[src/rtl/sync_fifo_pkg.sv]
// rtl/sync_fifo_pkg.sv - shared helpers for the parametrised synchronous FIFO
package sync_fifo_pkg;

    function automatic int clog2(input int value);
        int r;
        r = 0;
        while ((1 << r) < value) begin
            r = r + 1;
        end
        return r;
    endfunction

    // Depth must be a power of two so the pointer MSB acts as a wrap bit.
    function automatic bit fifo_params_ok(input int data_w, input int depth,
                                          input int af_level, input int ae_level);
        return (data_w >= 1) && (depth >= 2) && ((depth & (depth - 1)) == 0) &&
               (af_level >= 1) && (af_level <= depth) &&
               (ae_level >= 0) && (ae_level <= depth - 1);
    endfunction

endpackage

[src/rtl/fifo_mem.sv]
// rtl/fifo_mem.sv - DEPTH x DATA_W register array, one write port, one registered read port
module fifo_mem #(
    parameter int DATA_W = 8,
    parameter int DEPTH  = 16,
    parameter int AW     = 4
) (
    input  logic              clk,
    input  logic              rst,
    input  logic              we,
    input  logic [AW-1:0]     waddr,
    input  logic [DATA_W-1:0] wdata,
    input  logic              re,
    input  logic [AW-1:0]     raddr,
    output logic [DATA_W-1:0] rdata
);

    logic [DATA_W-1:0] mem [DEPTH];

    // Storage is deliberately left unreset; only the output register clears.
    always_ff @(posedge clk) begin
        if (we) begin
            mem[waddr] <= wdata;
        end
    end

    always_ff @(posedge clk) begin
        if (rst) begin
            rdata <= '0;
        end else if (re) begin
            rdata <= mem[raddr];
        end
    end

endmodule

[src/rtl/sync_fifo_param.sv]
// rtl/sync_fifo_param.sv - single-clock FIFO with occupancy, threshold flags, flush and sticky errors
module sync_fifo_param
    import sync_fifo_pkg::*;
#(
    parameter int DATA_W   = 8,
    parameter int DEPTH    = 16,
    parameter int AF_LEVEL = 12,
    parameter int AE_LEVEL = 4
) (
    input  logic                    clk,
    input  logic                    rst,
    input  logic                    wr,
    input  logic [DATA_W-1:0]       datain,
    input  logic                    rd,
    input  logic                    flush,
    output logic [DATA_W-1:0]       dataout,
    output logic                    rd_valid,
    output logic                    full,
    output logic                    empty,
    output logic                    almost_full,
    output logic                    almost_empty,
    output logic [clog2(DEPTH):0]   count,
    output logic                    overflow,
    output logic                    underflow
);

    localparam int          AW      = clog2(DEPTH);
    localparam logic [AW:0] PTR_ONE = {{AW{1'b0}}, 1'b1};
    localparam logic [AW:0] AF_L    = AF_LEVEL[AW:0];
    localparam logic [AW:0] AE_L    = AE_LEVEL[AW:0];

    generate
        if (!fifo_params_ok(DATA_W, DEPTH, AF_LEVEL, AE_LEVEL)) begin : g_bad_params
            $fatal(1, "sync_fifo_param: illegal DATA_W/DEPTH/AF_LEVEL/AE_LEVEL");
        end
    endgenerate

    logic [AW:0] wr_ptr;
    logic [AW:0] rd_ptr;
    logic        wr_acc;
    logic        rd_acc;

    // Flags come only from registered pointers, never from wr/rd.
    assign empty        = (wr_ptr == rd_ptr);
    assign full         = (wr_ptr[AW-1:0] == rd_ptr[AW-1:0]) && (wr_ptr[AW] != rd_ptr[AW]);
    assign count        = wr_ptr - rd_ptr;
    assign almost_full  = (count >= AF_L);
    assign almost_empty = (count <= AE_L);

    assign wr_acc = wr & ~full & ~flush;
    assign rd_acc = rd & ~empty & ~flush;

    always_ff @(posedge clk) begin
        if (rst) begin
            wr_ptr    <= '0;
            rd_ptr    <= '0;
            rd_valid  <= 1'b0;
            overflow  <= 1'b0;
            underflow <= 1'b0;
        end else if (flush) begin
            wr_ptr   <= '0;
            rd_ptr   <= '0;
            rd_valid <= 1'b0;
        end else begin
            if (wr_acc) begin
                wr_ptr <= wr_ptr + PTR_ONE;
            end
            if (rd_acc) begin
                rd_ptr <= rd_ptr + PTR_ONE;
            end
            rd_valid <= rd_acc;
            if (wr && full) begin
                overflow <= 1'b1;
            end
            if (rd && empty) begin
                underflow <= 1'b1;
            end
        end
    end

    fifo_mem #(
        .DATA_W (DATA_W),
        .DEPTH  (DEPTH),
        .AW     (AW)
    ) u_mem (
        .clk    (clk),
        .rst    (rst),
        .we     (wr_acc),
        .waddr  (wr_ptr[AW-1:0]),
        .wdata  (datain),
        .re     (rd_acc),
        .raddr  (rd_ptr[AW-1:0]),
        .rdata  (dataout)
    );

endmodule

[config.mk]
export PLATFORM = asap7
export DESIGN_NAME = sync_fifo_param
export DESIGN_NICKNAME = d
export VERILOG_FILES = /design/src/rtl/sync_fifo_pkg.sv /design/src/rtl/fifo_mem.sv /design/src/rtl/sync_fifo_param.sv
export SDC_FILE = /design/constraint.sdc
export NUM_CORES = 1
export LEC_CHECK = 0
export ABC_CLOCK_PERIOD_IN_PS = 805
export BUFFER_PORTS_ARGS = -buffer_cell BUFx2_ASAP7_75t_R
export CELL_PAD_IN_SITES_DETAIL_PLACEMENT = 1
export CELL_PAD_IN_SITES_GLOBAL_PLACEMENT = 1
export CORE_MARGIN = 1
export CORE_UTILIZATION = 53
export CORNER = TC
export CTS_BUF_LIST = BUFx16f_ASAP7_75t_R
export DETAILED_ROUTE_END_ITERATION = 6
export GPL_TIMING_DRIVEN = 0
export PLACE_DENSITY_LB_ADDON = 0.1
export SLEW_MARGIN = 20
export SYNTH_ARGS = -nofsm -noshare
export SYNTH_HDL_FRONTEND = slang
export SYNTH_SLANG_ARGS = --single-unit
[constraint.sdc]
# times in ps, capacitances in fF
create_clock -name clk -period 805 [get_ports clk]
set_input_delay 0 -clock clk [delete_from_list [all_inputs] [get_ports clk]]
set_output_delay 0 -clock clk [all_outputs]
set_load 2 [all_outputs]
# Word level (Yosys, flattened, before mapping)
# Memory sizes are Yosys's and may differ from the RTL's. A register that Yosys moved wholly into a read port is not among the register bits.
# Cells that the tools add are included.
[word_totals]
mem_count = 1
input_bits = 13
reg_bits = 13
word_cells = 29
ramBits = 128
[classes]
muxes = 2
eq_ne = 3
n_reduce_logical = 6
order_cmp = 2
bitwise_logic = 7
add_sub_neg = 3
[mem_list]
columns = ["memory", "depth", "width", "read_ports", "rd_clocked_by_memory_dff", "write_ports", "line_no", "source"]
rows = [
  ["u_mem.mem", 16, 8, 1, 1, 1, "fifo_mem.sv:17", "logic [DATA_W-1:0] mem [DEPTH];"],
]
[ops]
columns = ["cell", "count"]
rows = [
  ["5-bit by 1-bit adder with 5-bit output (second input constant)", 2],
  ["5-bit == test", 1],
  ["5-bit by 4-bit >= comparator with 1-bit output (second input constant)", 1],
  ["5-bit by 3-bit less-or-equal comparator with 1-bit output (second input constant)", 1],
  ["5-bit subtractor", 1],
  ["1-bit AND", 4],
  ["4-bit == test", 1],
  ["2-bit AND reduction", 2],
  ["1-bit logical AND", 3],
  ["1-bit inverter", 3],
  ["1-bit 2-to-1 mux", 2],
  ["2-bit OR reduction", 1],
  ["1-bit != test", 1],
]

# Logic depth before layout (Yosys ltp)
# Gate-level depths: netlist of the first run.
[depth]
depth_word = 7
ltp_mapped = 9
depth_no_buf = 7

# Modules after synthesis
# From an unflattened synthesis of the first run, not the netlist that was laid out.
[hier_totals]
cells_unflattened = 798
area_unflattened_um2 = 103.926
[by_module_without_submodules]
columns = ["mod", "cells_per_inst", "area_per_inst_um2", "n_inst"]
rows = [
  ["fifo_mem", 708, 92.058, 1],
  ["sync_fifo_param", 90, 11.868, 1],
]

# Least setup slack after synthesis of the first run
# Ideal clock, no wire load.
[synth_path]
path_kind = "register -> register"
start = "reg wr_ptr[1]"
end = "mem u_mem.mem[3][6]"
arrival_time_ps = 302.0
required_time_ps = 787.5
n_path_buf = 4
synth_period_minus_slack_ps = 319.5
path_slack_ps = 485.5
path_stages_with_launch = 10
setup_ps = 17.5
cell_sequence = "DFFHQNx1 -> BUFx6f -> XOR2x2 -> OR5x2 -> BUFx6f -> AND3x1 -> BUFx3 -> BUFx6f -> NOR2x1 -> AO21x2"
[synth_between]
elab_chain_len = 7
[synth_rtl]
columns = ["element", "line_no", "source"]
rows = [
  ["from (decl)", "sync_fifo_param.sv:38", "logic [AW:0] wr_ptr;"],
  ["from (signal assigned)", "sync_fifo_param.sv:66", "wr_ptr <= wr_ptr + PTR_ONE;"],
  ["4-bit == test", "sync_fifo_param.sv:45", "assign full = (wr_ptr[AW-1:0] == rd_ptr[AW-1:0]) && (wr_ptr[AW] != rd_ptr[AW]);"],
  ["1-bit logical AND", "sync_fifo_param.sv:45", ""],
  ["1-bit inverter", "sync_fifo_param.sv:50", "assign wr_acc = wr & ~full & ~flush;"],
  ["1-bit AND (2 in series)", "sync_fifo_param.sv:50", ""],
  ["1-bit 2-to-1 mux", "fifo_mem.sv:21", "if (we) begin"],
  ["1-bit 2-to-1 mux (implied by the code)", "fifo_mem.sv:22", "mem[waddr] <= wdata;"],
  ["to (decl)", "fifo_mem.sv:17", ""],
]
# Parallel ways exist; a longest one is shown, timed or not.

# Final worst setup path of the first run
[layout_path]
start = "reg rd_ptr[0]"
end = "out almost_full"
[layout_between]
elab_chain_len = 2
[layout_rtl]
columns = ["element", "line_no", "source"]
rows = [
  ["from (decl)", "sync_fifo_param.sv:39", "logic [AW:0] rd_ptr;"],
  ["from (signal assigned)", "sync_fifo_param.sv:69", "rd_ptr <= rd_ptr + PTR_ONE;"],
  ["5-bit subtractor", "sync_fifo_param.sv:46", "assign count = wr_ptr - rd_ptr;"],
  ["5-bit by 4-bit >= comparator with 1-bit output", "sync_fifo_param.sv:47", "assign almost_full = (count >= AF_L);"],
  ["to (decl)", "sync_fifo_param.sv:20", "output logic almost_full,"],
]
# Every way passes these cells.

==> results of run 1 <==
## state kept, by name (all words and copies together) (netlist names)
signal / cells
u_mem.rdata: 8
rd_ptr: 5
underflow: 1
rd_valid: 1
overflow: 1
wr_ptr: 5
u_mem.mem: 128
## power breakdown
part	leakage, µW	total [µW]	internal (µW)	switching (µW)
Combinational	0.0816	37.9	21.0	16.7
Sequential	0.0321	240	233	6.51
Clock	0.0112	277	175	102
## final timing paths
check	slack, ps	cells after the start	start	to
max	388	9	rd_ptr[0]	almost_full
min	4	4	datain[2]	u_mem.mem[10][2]
min reg2reg	66	2	u_mem.mem[10][4]	u_mem.mem[10][4]
max reg2reg	453	8	wr_ptr[1]	u_mem.mem[5][6]
## routing by layer
metal  part of all wire (%)  wire (µm)  up-vias
M5                      1.3         34        4
M6                    0.076          2        0
M2                       39       1040     4190
M7                        0          0        -
M3                       48       1270      441
M4                       11        292       46
M1                        -          -     2876
## cells by family (layout without fill, tap and decap cells)
logic type	after synthesis	count (layout)	synth area share, %
buf+inv	146	233	9.22
compound gates	228	228	22.4
fa+ha+maj	3	3	0.440
flops	149	149	40.9
xor+xnor	17	17	2.60
simple gates	276	276	24.5
## cell type report
| cell class | count | share of cell area, % |
|---|---|---|
| multi-input combinational | 524 | 43.9 |
| sequential | 149 | 36.0 |
| clock buffer | 20 | 5.32 |
| buffer | 68 | 5.27 |
| timing repair buffer | 57 | 3.45 |
| inverter | 78 | 2.84 |
| tap | 104 | 2.52 |
| clock inverter | 10 | 0.689 |
## placed cells by master (no fill, tap or decap), types with 3 or more instances in the layout
cell | Yosys | layout
DFFHQNx1 | 149 | 149
NOR2x1 | 121 | 121
AO21x1 | 115 | 115
BUFx2 | 38 | 95
NAND2x1 | 82 | 82
INVx1 | 77 | 78
OA211x2 | 57 | 57
AND2x2 | 23 | 23
AO21x2 | 20 | 20
BUFx16f | 0 | 20
BUFx6f | 16 | 16
AND3x1 | 16 | 16
BUFx3 | 13 | 13
XNOR2x2 | 11 | 11
AND4x1 | 11 | 11
OA33x2 | 10 | 10
OR3x1 | 9 | 9
AND5x2 | 7 | 7
OA21x2 | 7 | 7
OAI21x1 | 5 | 5
AOI21x1 | 5 | 5
XOR2x2 | 4 | 4
INVx2 | 1 | 3
INVx6 | 0 | 3
INVx3 | 0 | 3
## synthesized netlist by cell type (all sizes together), types with 2 or more instances
cell	number
AND5	7
AND2	23
OR3	9
OA31	2
OA211	57
AO21	135
AO33	2
DFFHQN	149
OAI21	5
OA21	7
BUF	68
XNOR2	12
OR2	2
AO31	2
NOR2	121
OA33	10
AND3	17
XOR2	5
AOI21	5
MAJ	2
AND4	11
NAND2	82
AO32	2
INV	78
## per-stage QoR
stage          cell area [µm²]  utilization [%]  std cells  setup WS (ps)
2_1_floorplan              106                -        819            485
3_3_place_gp               111             56.3        954            460
3_5_place_dp               111             56.3        954            456
4_1_cts                    121             60.9       1010            386
5_1_grt                    121             60.9       1010            378
6_report                   121             60.9       1010            388
## tightest hold or removal path: stages
cell and delay, ps:
BUFx2 15, BUFx2 24, AND4x1 18, AO21x1 17
==> metrics.txt, run 1 <==
vias in the first global route=7027; GRT Total Usage=12.5%; crit path time final=417 ps; latest clock arrival within the worst-skew pair=63 ps; outcome=completed; critical-path cell list=INVx1 > BUFx2 > AND2x2 > FAx1 > MAJx2 > MAJx2 > XNOR2x2 > AO21x1 > BUFx2; Synth warnings=1; CTS sink cnt=149; CTS Hold Bufs=26; slowest stage delay, CP=66 ps; dpl hpwl=1910 µm; period utilization=51.8%; worst slew pin tran=75.0 ps; TritonCTS clock tree=done; Worst Skew=9.10 ps; TritonRoute pass-1 iters=4; placeable core area=198 µm²; starting density of the core=53.6%; setup bufs post-CTS=0; Clock Tree Root=BUFx16f; drt drc=0; slowest stage cell on the critical path=DFFHQNx1; Overflow after GRT=0; #FFs+latches synth=149; DRT Wirelength=2630 µm; Final Max Tran Viols=0; Rows=52; max-capacitance violation count=0; Crit Path Category=reg -> out; largest net degree at the start of global routing=17; Synth area leaders=DFFHQNx1 (41%), NOR2x1 (10%), AO21x1 (9.5%), NAND2x1 (6.8%), OA211x2 (6.3%); final setup vio count=0; CTS max path bufs=2; clk slew on worst S/H paths=12 ps; share of the synthesized area in the top cell type=40.9%; CP bufs+invs=3; Fill cells=1391; htree depth=4; Setup TNS=0 ps; Crit. End Element=primary output; distinct cell type count of the synthesized netlist=38; antenna diode count=0; Num CTS Buffers=17; Port Buffer Count=31; share of cells above drive strength 1=33.8%; register area=43.4 µm²; M3 global-route usage=24.6%; GR Util M4=3.32%; gpl congestion=0.606; Max VDD drop=2.64 mV; Synth Instances=819; area leader, netlist=DFFHQNx1; area occupied by multi-input gates=52.9 µm²; f_max=2.40 GHz; post-synthesis async set-or-reset flop share=0%; Power Dens Cells=4600 nW/µm²; chip width=16.2 µm; P_leak=0.125 µW; Final ANT Viol Nets=0; hold_ws=4.26 ps; CP startpoint kind=flip-flop; die area=261 µm²; Worst EP arrival=417 ps; vias per inst=7.48; die height=16.2 µm; synthesized area=106 µm²; crit-path max FO=10; drt wl/cell=2.61 µm; DRT iter0 DRCs=155; Final Hold Vio Count=0; net count reported at finish=909; first-pass GRT wire length=4020 µm; post-synthesis sequential area ratio=40.9%; total power draw=555 µW; CP required=805 ps; # IOs=33; P&R area growth vs syn=13.6%; M2 usage=30.7%; Hold Path Class=in -> reg; Mapped Avg Cell Area=0.130 µm²; via count=7557; CTS resizes=0; CP delay by family, top=buffers and inverters; Most used DFF post-synth=DFFHQNx1; Slew HR=76.6%; global routing's busiest layer=M2; RSZ-0062 raised after global routing=no; syn_nets=833
Power figures use the tool's default switching activity.
==> inputs of run 2 (changes only) <==
Settings changed: ABC_AREA set to 1, ABC_CLOCK_PERIOD_IN_PS 805 to 370, CORE_UTILIZATION 53 to 46.
Clock period 805 ps to 370 ps, I/O delays scaled along.
==> run 2 against run 1 <==
Global-route usage down 0.65 points; setup slack worse by 370 ps; area after synthesis up 35%; count of clock-buffer cells in the layout down 2.
==> metrics.txt, run 2 <==
outcome=completed; most flop-heavy register=u_mem.mem; Worst Hold Depth=4 (unchanged); Adder-Cell Fraction of Synth Area=0.233% (-0.21 points); Num CTS Buffers=17 (unchanged); most common cell after layout, fill and taps aside=NAND2x1; drt drc=0 (unchanged); Synth Instances=1136 (+39%); Final Hold Vio Count=0 (unchanged); clk slew on worst S/H paths=12 ps (about the same); CP bufs+invs=3 (unchanged); chip width=19.7 µm (+22%); cell with the most instances after synthesis=NAND2x1; DRT iter0 DRCs=132 (-15%); P_leak=0.152 µW (+22%); CTS sink cnt=149 (unchanged); gpl congestion=0.591 (-2.5%); distinct cell type count of the synthesized netlist=26 (-32%); post-route non-filler standard cell count=1341 (+33%); syn_nets=1150 (+38%); reg2reg start=wr_ptr[1]; net count reported at finish=1213 (+33%); synthesized area=144 µm² (+35%); vias per inst=7.07 (-5.5%); worst r2r dst=u_mem.mem[3][7]; crit path time final=350 ps; CTS max path bufs=2 (unchanged); critical-path cell list=INVx1 > NOR2x1 > FAx1 > INVx1 > XOR2x2 > NAND2x1 > OAI21x1 > NOR2x1 > BUFx2; die area=387 µm² (+48%); final setup vio count=0 (unchanged); Hold Path Class=in -> reg; via count=9477 (+25%); area leader, netlist=DFFHQNx1; R2R cell count=9 (+1); starting density of the core=46.5% (-7.1 points); # IOs=33 (unchanged); post-synthesis async set-or-reset flop share=0% (unchanged); top post-synthesis cells by count=NAND2x1 (191), INVx1 (166), OAI21x1 (160); Setup TNS=0 ps (unchanged); Fill cells=2086 (+50%); hold endpoint=u_mem.mem[5][1]; worst slew pin tran=127 ps (+52.1 ps); Finished Cell Area=157 µm² (+31%); r2r setup slk=20 ps (-433 ps); Crit. End Element=primary output; Rows=65 (+25%); max-capacitance violation count=0 (unchanged); CP startpoint kind=flip-flop; Crit Path Category=reg -> out; Placed Cells=1290 (+35%); CP required=370 ps (-435 ps); total power draw=1180 µW (+110%); slowest stage cell on the critical path=DFFHQNx1; dpl hpwl=2630 µm (+38%); Max VDD drop=4.74 mV (+80%); TritonRoute pass-1 iters=4 (unchanged); vias in the first global route=8929 (+27%); Hold Crit Start=datain[1]; P&R area growth vs syn=9.49%; Power Dens Cells=7500 nW/µm² (+63%); #FFs+latches synth=149 (unchanged); Worst Skew=5.90 ps (-3.20 ps); f_max=2.86 GHz; Final Max Tran Viols=0 (unchanged); crit-path max FO=6 (-4); latest clock arrival within the worst-skew pair=62 ps (about the same); largest family of logic cells by synthesized area=simple AND/OR/NAND/NOR gates; Final ANT Viol Nets=0 (unchanged); GRT Total Usage=11.8% (-0.65 points); Clock Tree Root=BUFx16f; Synth warnings=1 (unchanged); Synth area leaders=DFFHQNx1 (30%), NAND3x1 (14%), OAI21x1 (13%), NAND2x1 (12%), INVx1 (5.1%); share of the synthesized area in the top cell type=30.2% (-11 points); largest net degree at the start of global routing=17 (unchanged); first-pass GRT wire length=5410 µm (+34%); TritonCTS clock tree=done; htree depth=4 (unchanged); most frequent cells in the layout=NAND2x1 (191), INVx1 (166), OAI21x1 (160); Worst EP arrival=350 ps (-68 ps); period utilization=94.5%; slowest stage delay, CP=74 ps (+8 ps); XOR/XNOR Fraction of Synth Area=1.94% (-0.66 points); Overflow after GRT=0 (unchanged); Port Buffer Count=24 (-23%); Compound-Gate Fraction of Synth Area=20.8% (-1.6 points); Largest regs=u_mem.mem: 128 flops, u_mem.rdata: 8 flops; Placed Instance Area=149 µm² (+34%); antenna diode count=0 (unchanged); share of cells above drive strength 1=20.0% (-14 points); die height=19.7 µm (+22%); post-synthesis sequential area ratio=30.2% (-11 points); RSZ-0062 raised after global routing=no; Slew HR=60.3% (-16 points); drt wl/cell=2.73 µm (+4.6%); CP delay by family, top=buffers and inverters; post-synthesis simple-gate area fraction=34.1% (+9.7 points); placeable core area=309 µm² (+56%); Mapped Avg Cell Area=0.127 µm² (-2.3%); max reg flops=128 (unchanged); DRT Wirelength=3660 µm (+39%); Most used DFF post-synth=DFFHQNx1
## run 2: changes by cell type after synthesis, moves of 12 or more
cell,change
NAND2x2,+13
NAND3x1,+127
AO21x1,-77
OA211x2,-57
OAI21x1,+155
BUFx2,+13
NAND2x1,+109
AO21x2,-20
INVx1,+89
AOI211x1,+12
NOR2x1,-67
AOI21x1,+34
BUFx12f,+12
## run 2: worst max path at each step
| stage | endpoint | slack, ps | cells past startpoint | startpoint |
|---|---|---|---|---|
| floorplan | u_mem.mem[13][4] | 65 | 9 | wr_ptr[1] |
| global placement | u_mem.mem[3][7] | 25 | 9 | wr_ptr[1] |
| detailed placement | u_mem.mem[3][7] | 23 | 9 | wr_ptr[1] |
| CTS | almost_empty | 3 | 10 | rd_ptr[1] |
| global route | almost_empty | 2 | 9 | wr_ptr[0] |
| finish | almost_empty | 20 | 9 | wr_ptr[0] |
## run 2: cell families after synthesis
family,after synthesis
flops,149
fa+ha+maj,2
compound gates,261
buf+inv,266
simple gates,441
xor+xnor,17
## run 2: cell type report
type | count | area, µm² | share of cell area [%]
multi-input cells | 721 | 82.1 | 52.1
flip-flops and latches | 149 | 43.4 | 27.6
plain buffers | 99 | 11.0 | 6.98
inverters | 167 | 7.33 | 4.66
clock buffers | 18 | 5.77 | 3.67
well taps | 130 | 3.79 | 2.41
repair buffers | 44 | 3.21 | 2.04
clock inverters | 13 | 0.816 | 0.519
## run 2: worst register-to-register path, stage by stage (launching register included)
cell and delay [ps]:
DFFHQNx1 62, BUFx4f 33, XNOR2x1 25, NAND2x1 18, NOR2x1 15, AOI21x1 59, NAND2x2 49, BUFx6f 48
OAI21x1 23, NAND2x1 12
## run 2: what timing repair did
action,in CTS,in global routing
hold buffers,20,0
hold endpoints to repair,54,0
endpoints found under the setup margin,3,1
pin swaps,0,0
setup buffers,0,0
resized for setup,2,1
## run 2: layer usage
layer  GRT usage, %  wire (µm)  vias up
M1                -          -     3698
M2             28.6       1600     5451
M3             24.5       1840      291
M4             1.90        173       33
M5             1.89         39        2
M6                0          0        2
M7            0.307         11        -
## run 2: power breakdown
part	switching (µW)	internal [µW]
Clock	221	341
Combinational	65.9	40.8
Sequential	8.74	504
Total	295	886
## run 2: per-stage QoR
stage          worst slack [ps]  hold slack, ps  util, %
2_1_floorplan              64.9            9.92        -
3_3_place_gp               25.2            29.7     48.3
3_5_place_dp               23.5            30.5     48.3
4_1_cts                    2.65            1.10     50.9
5_1_grt                    2.26            6.90     51.0
6_report                   20.2            6.47     51.0
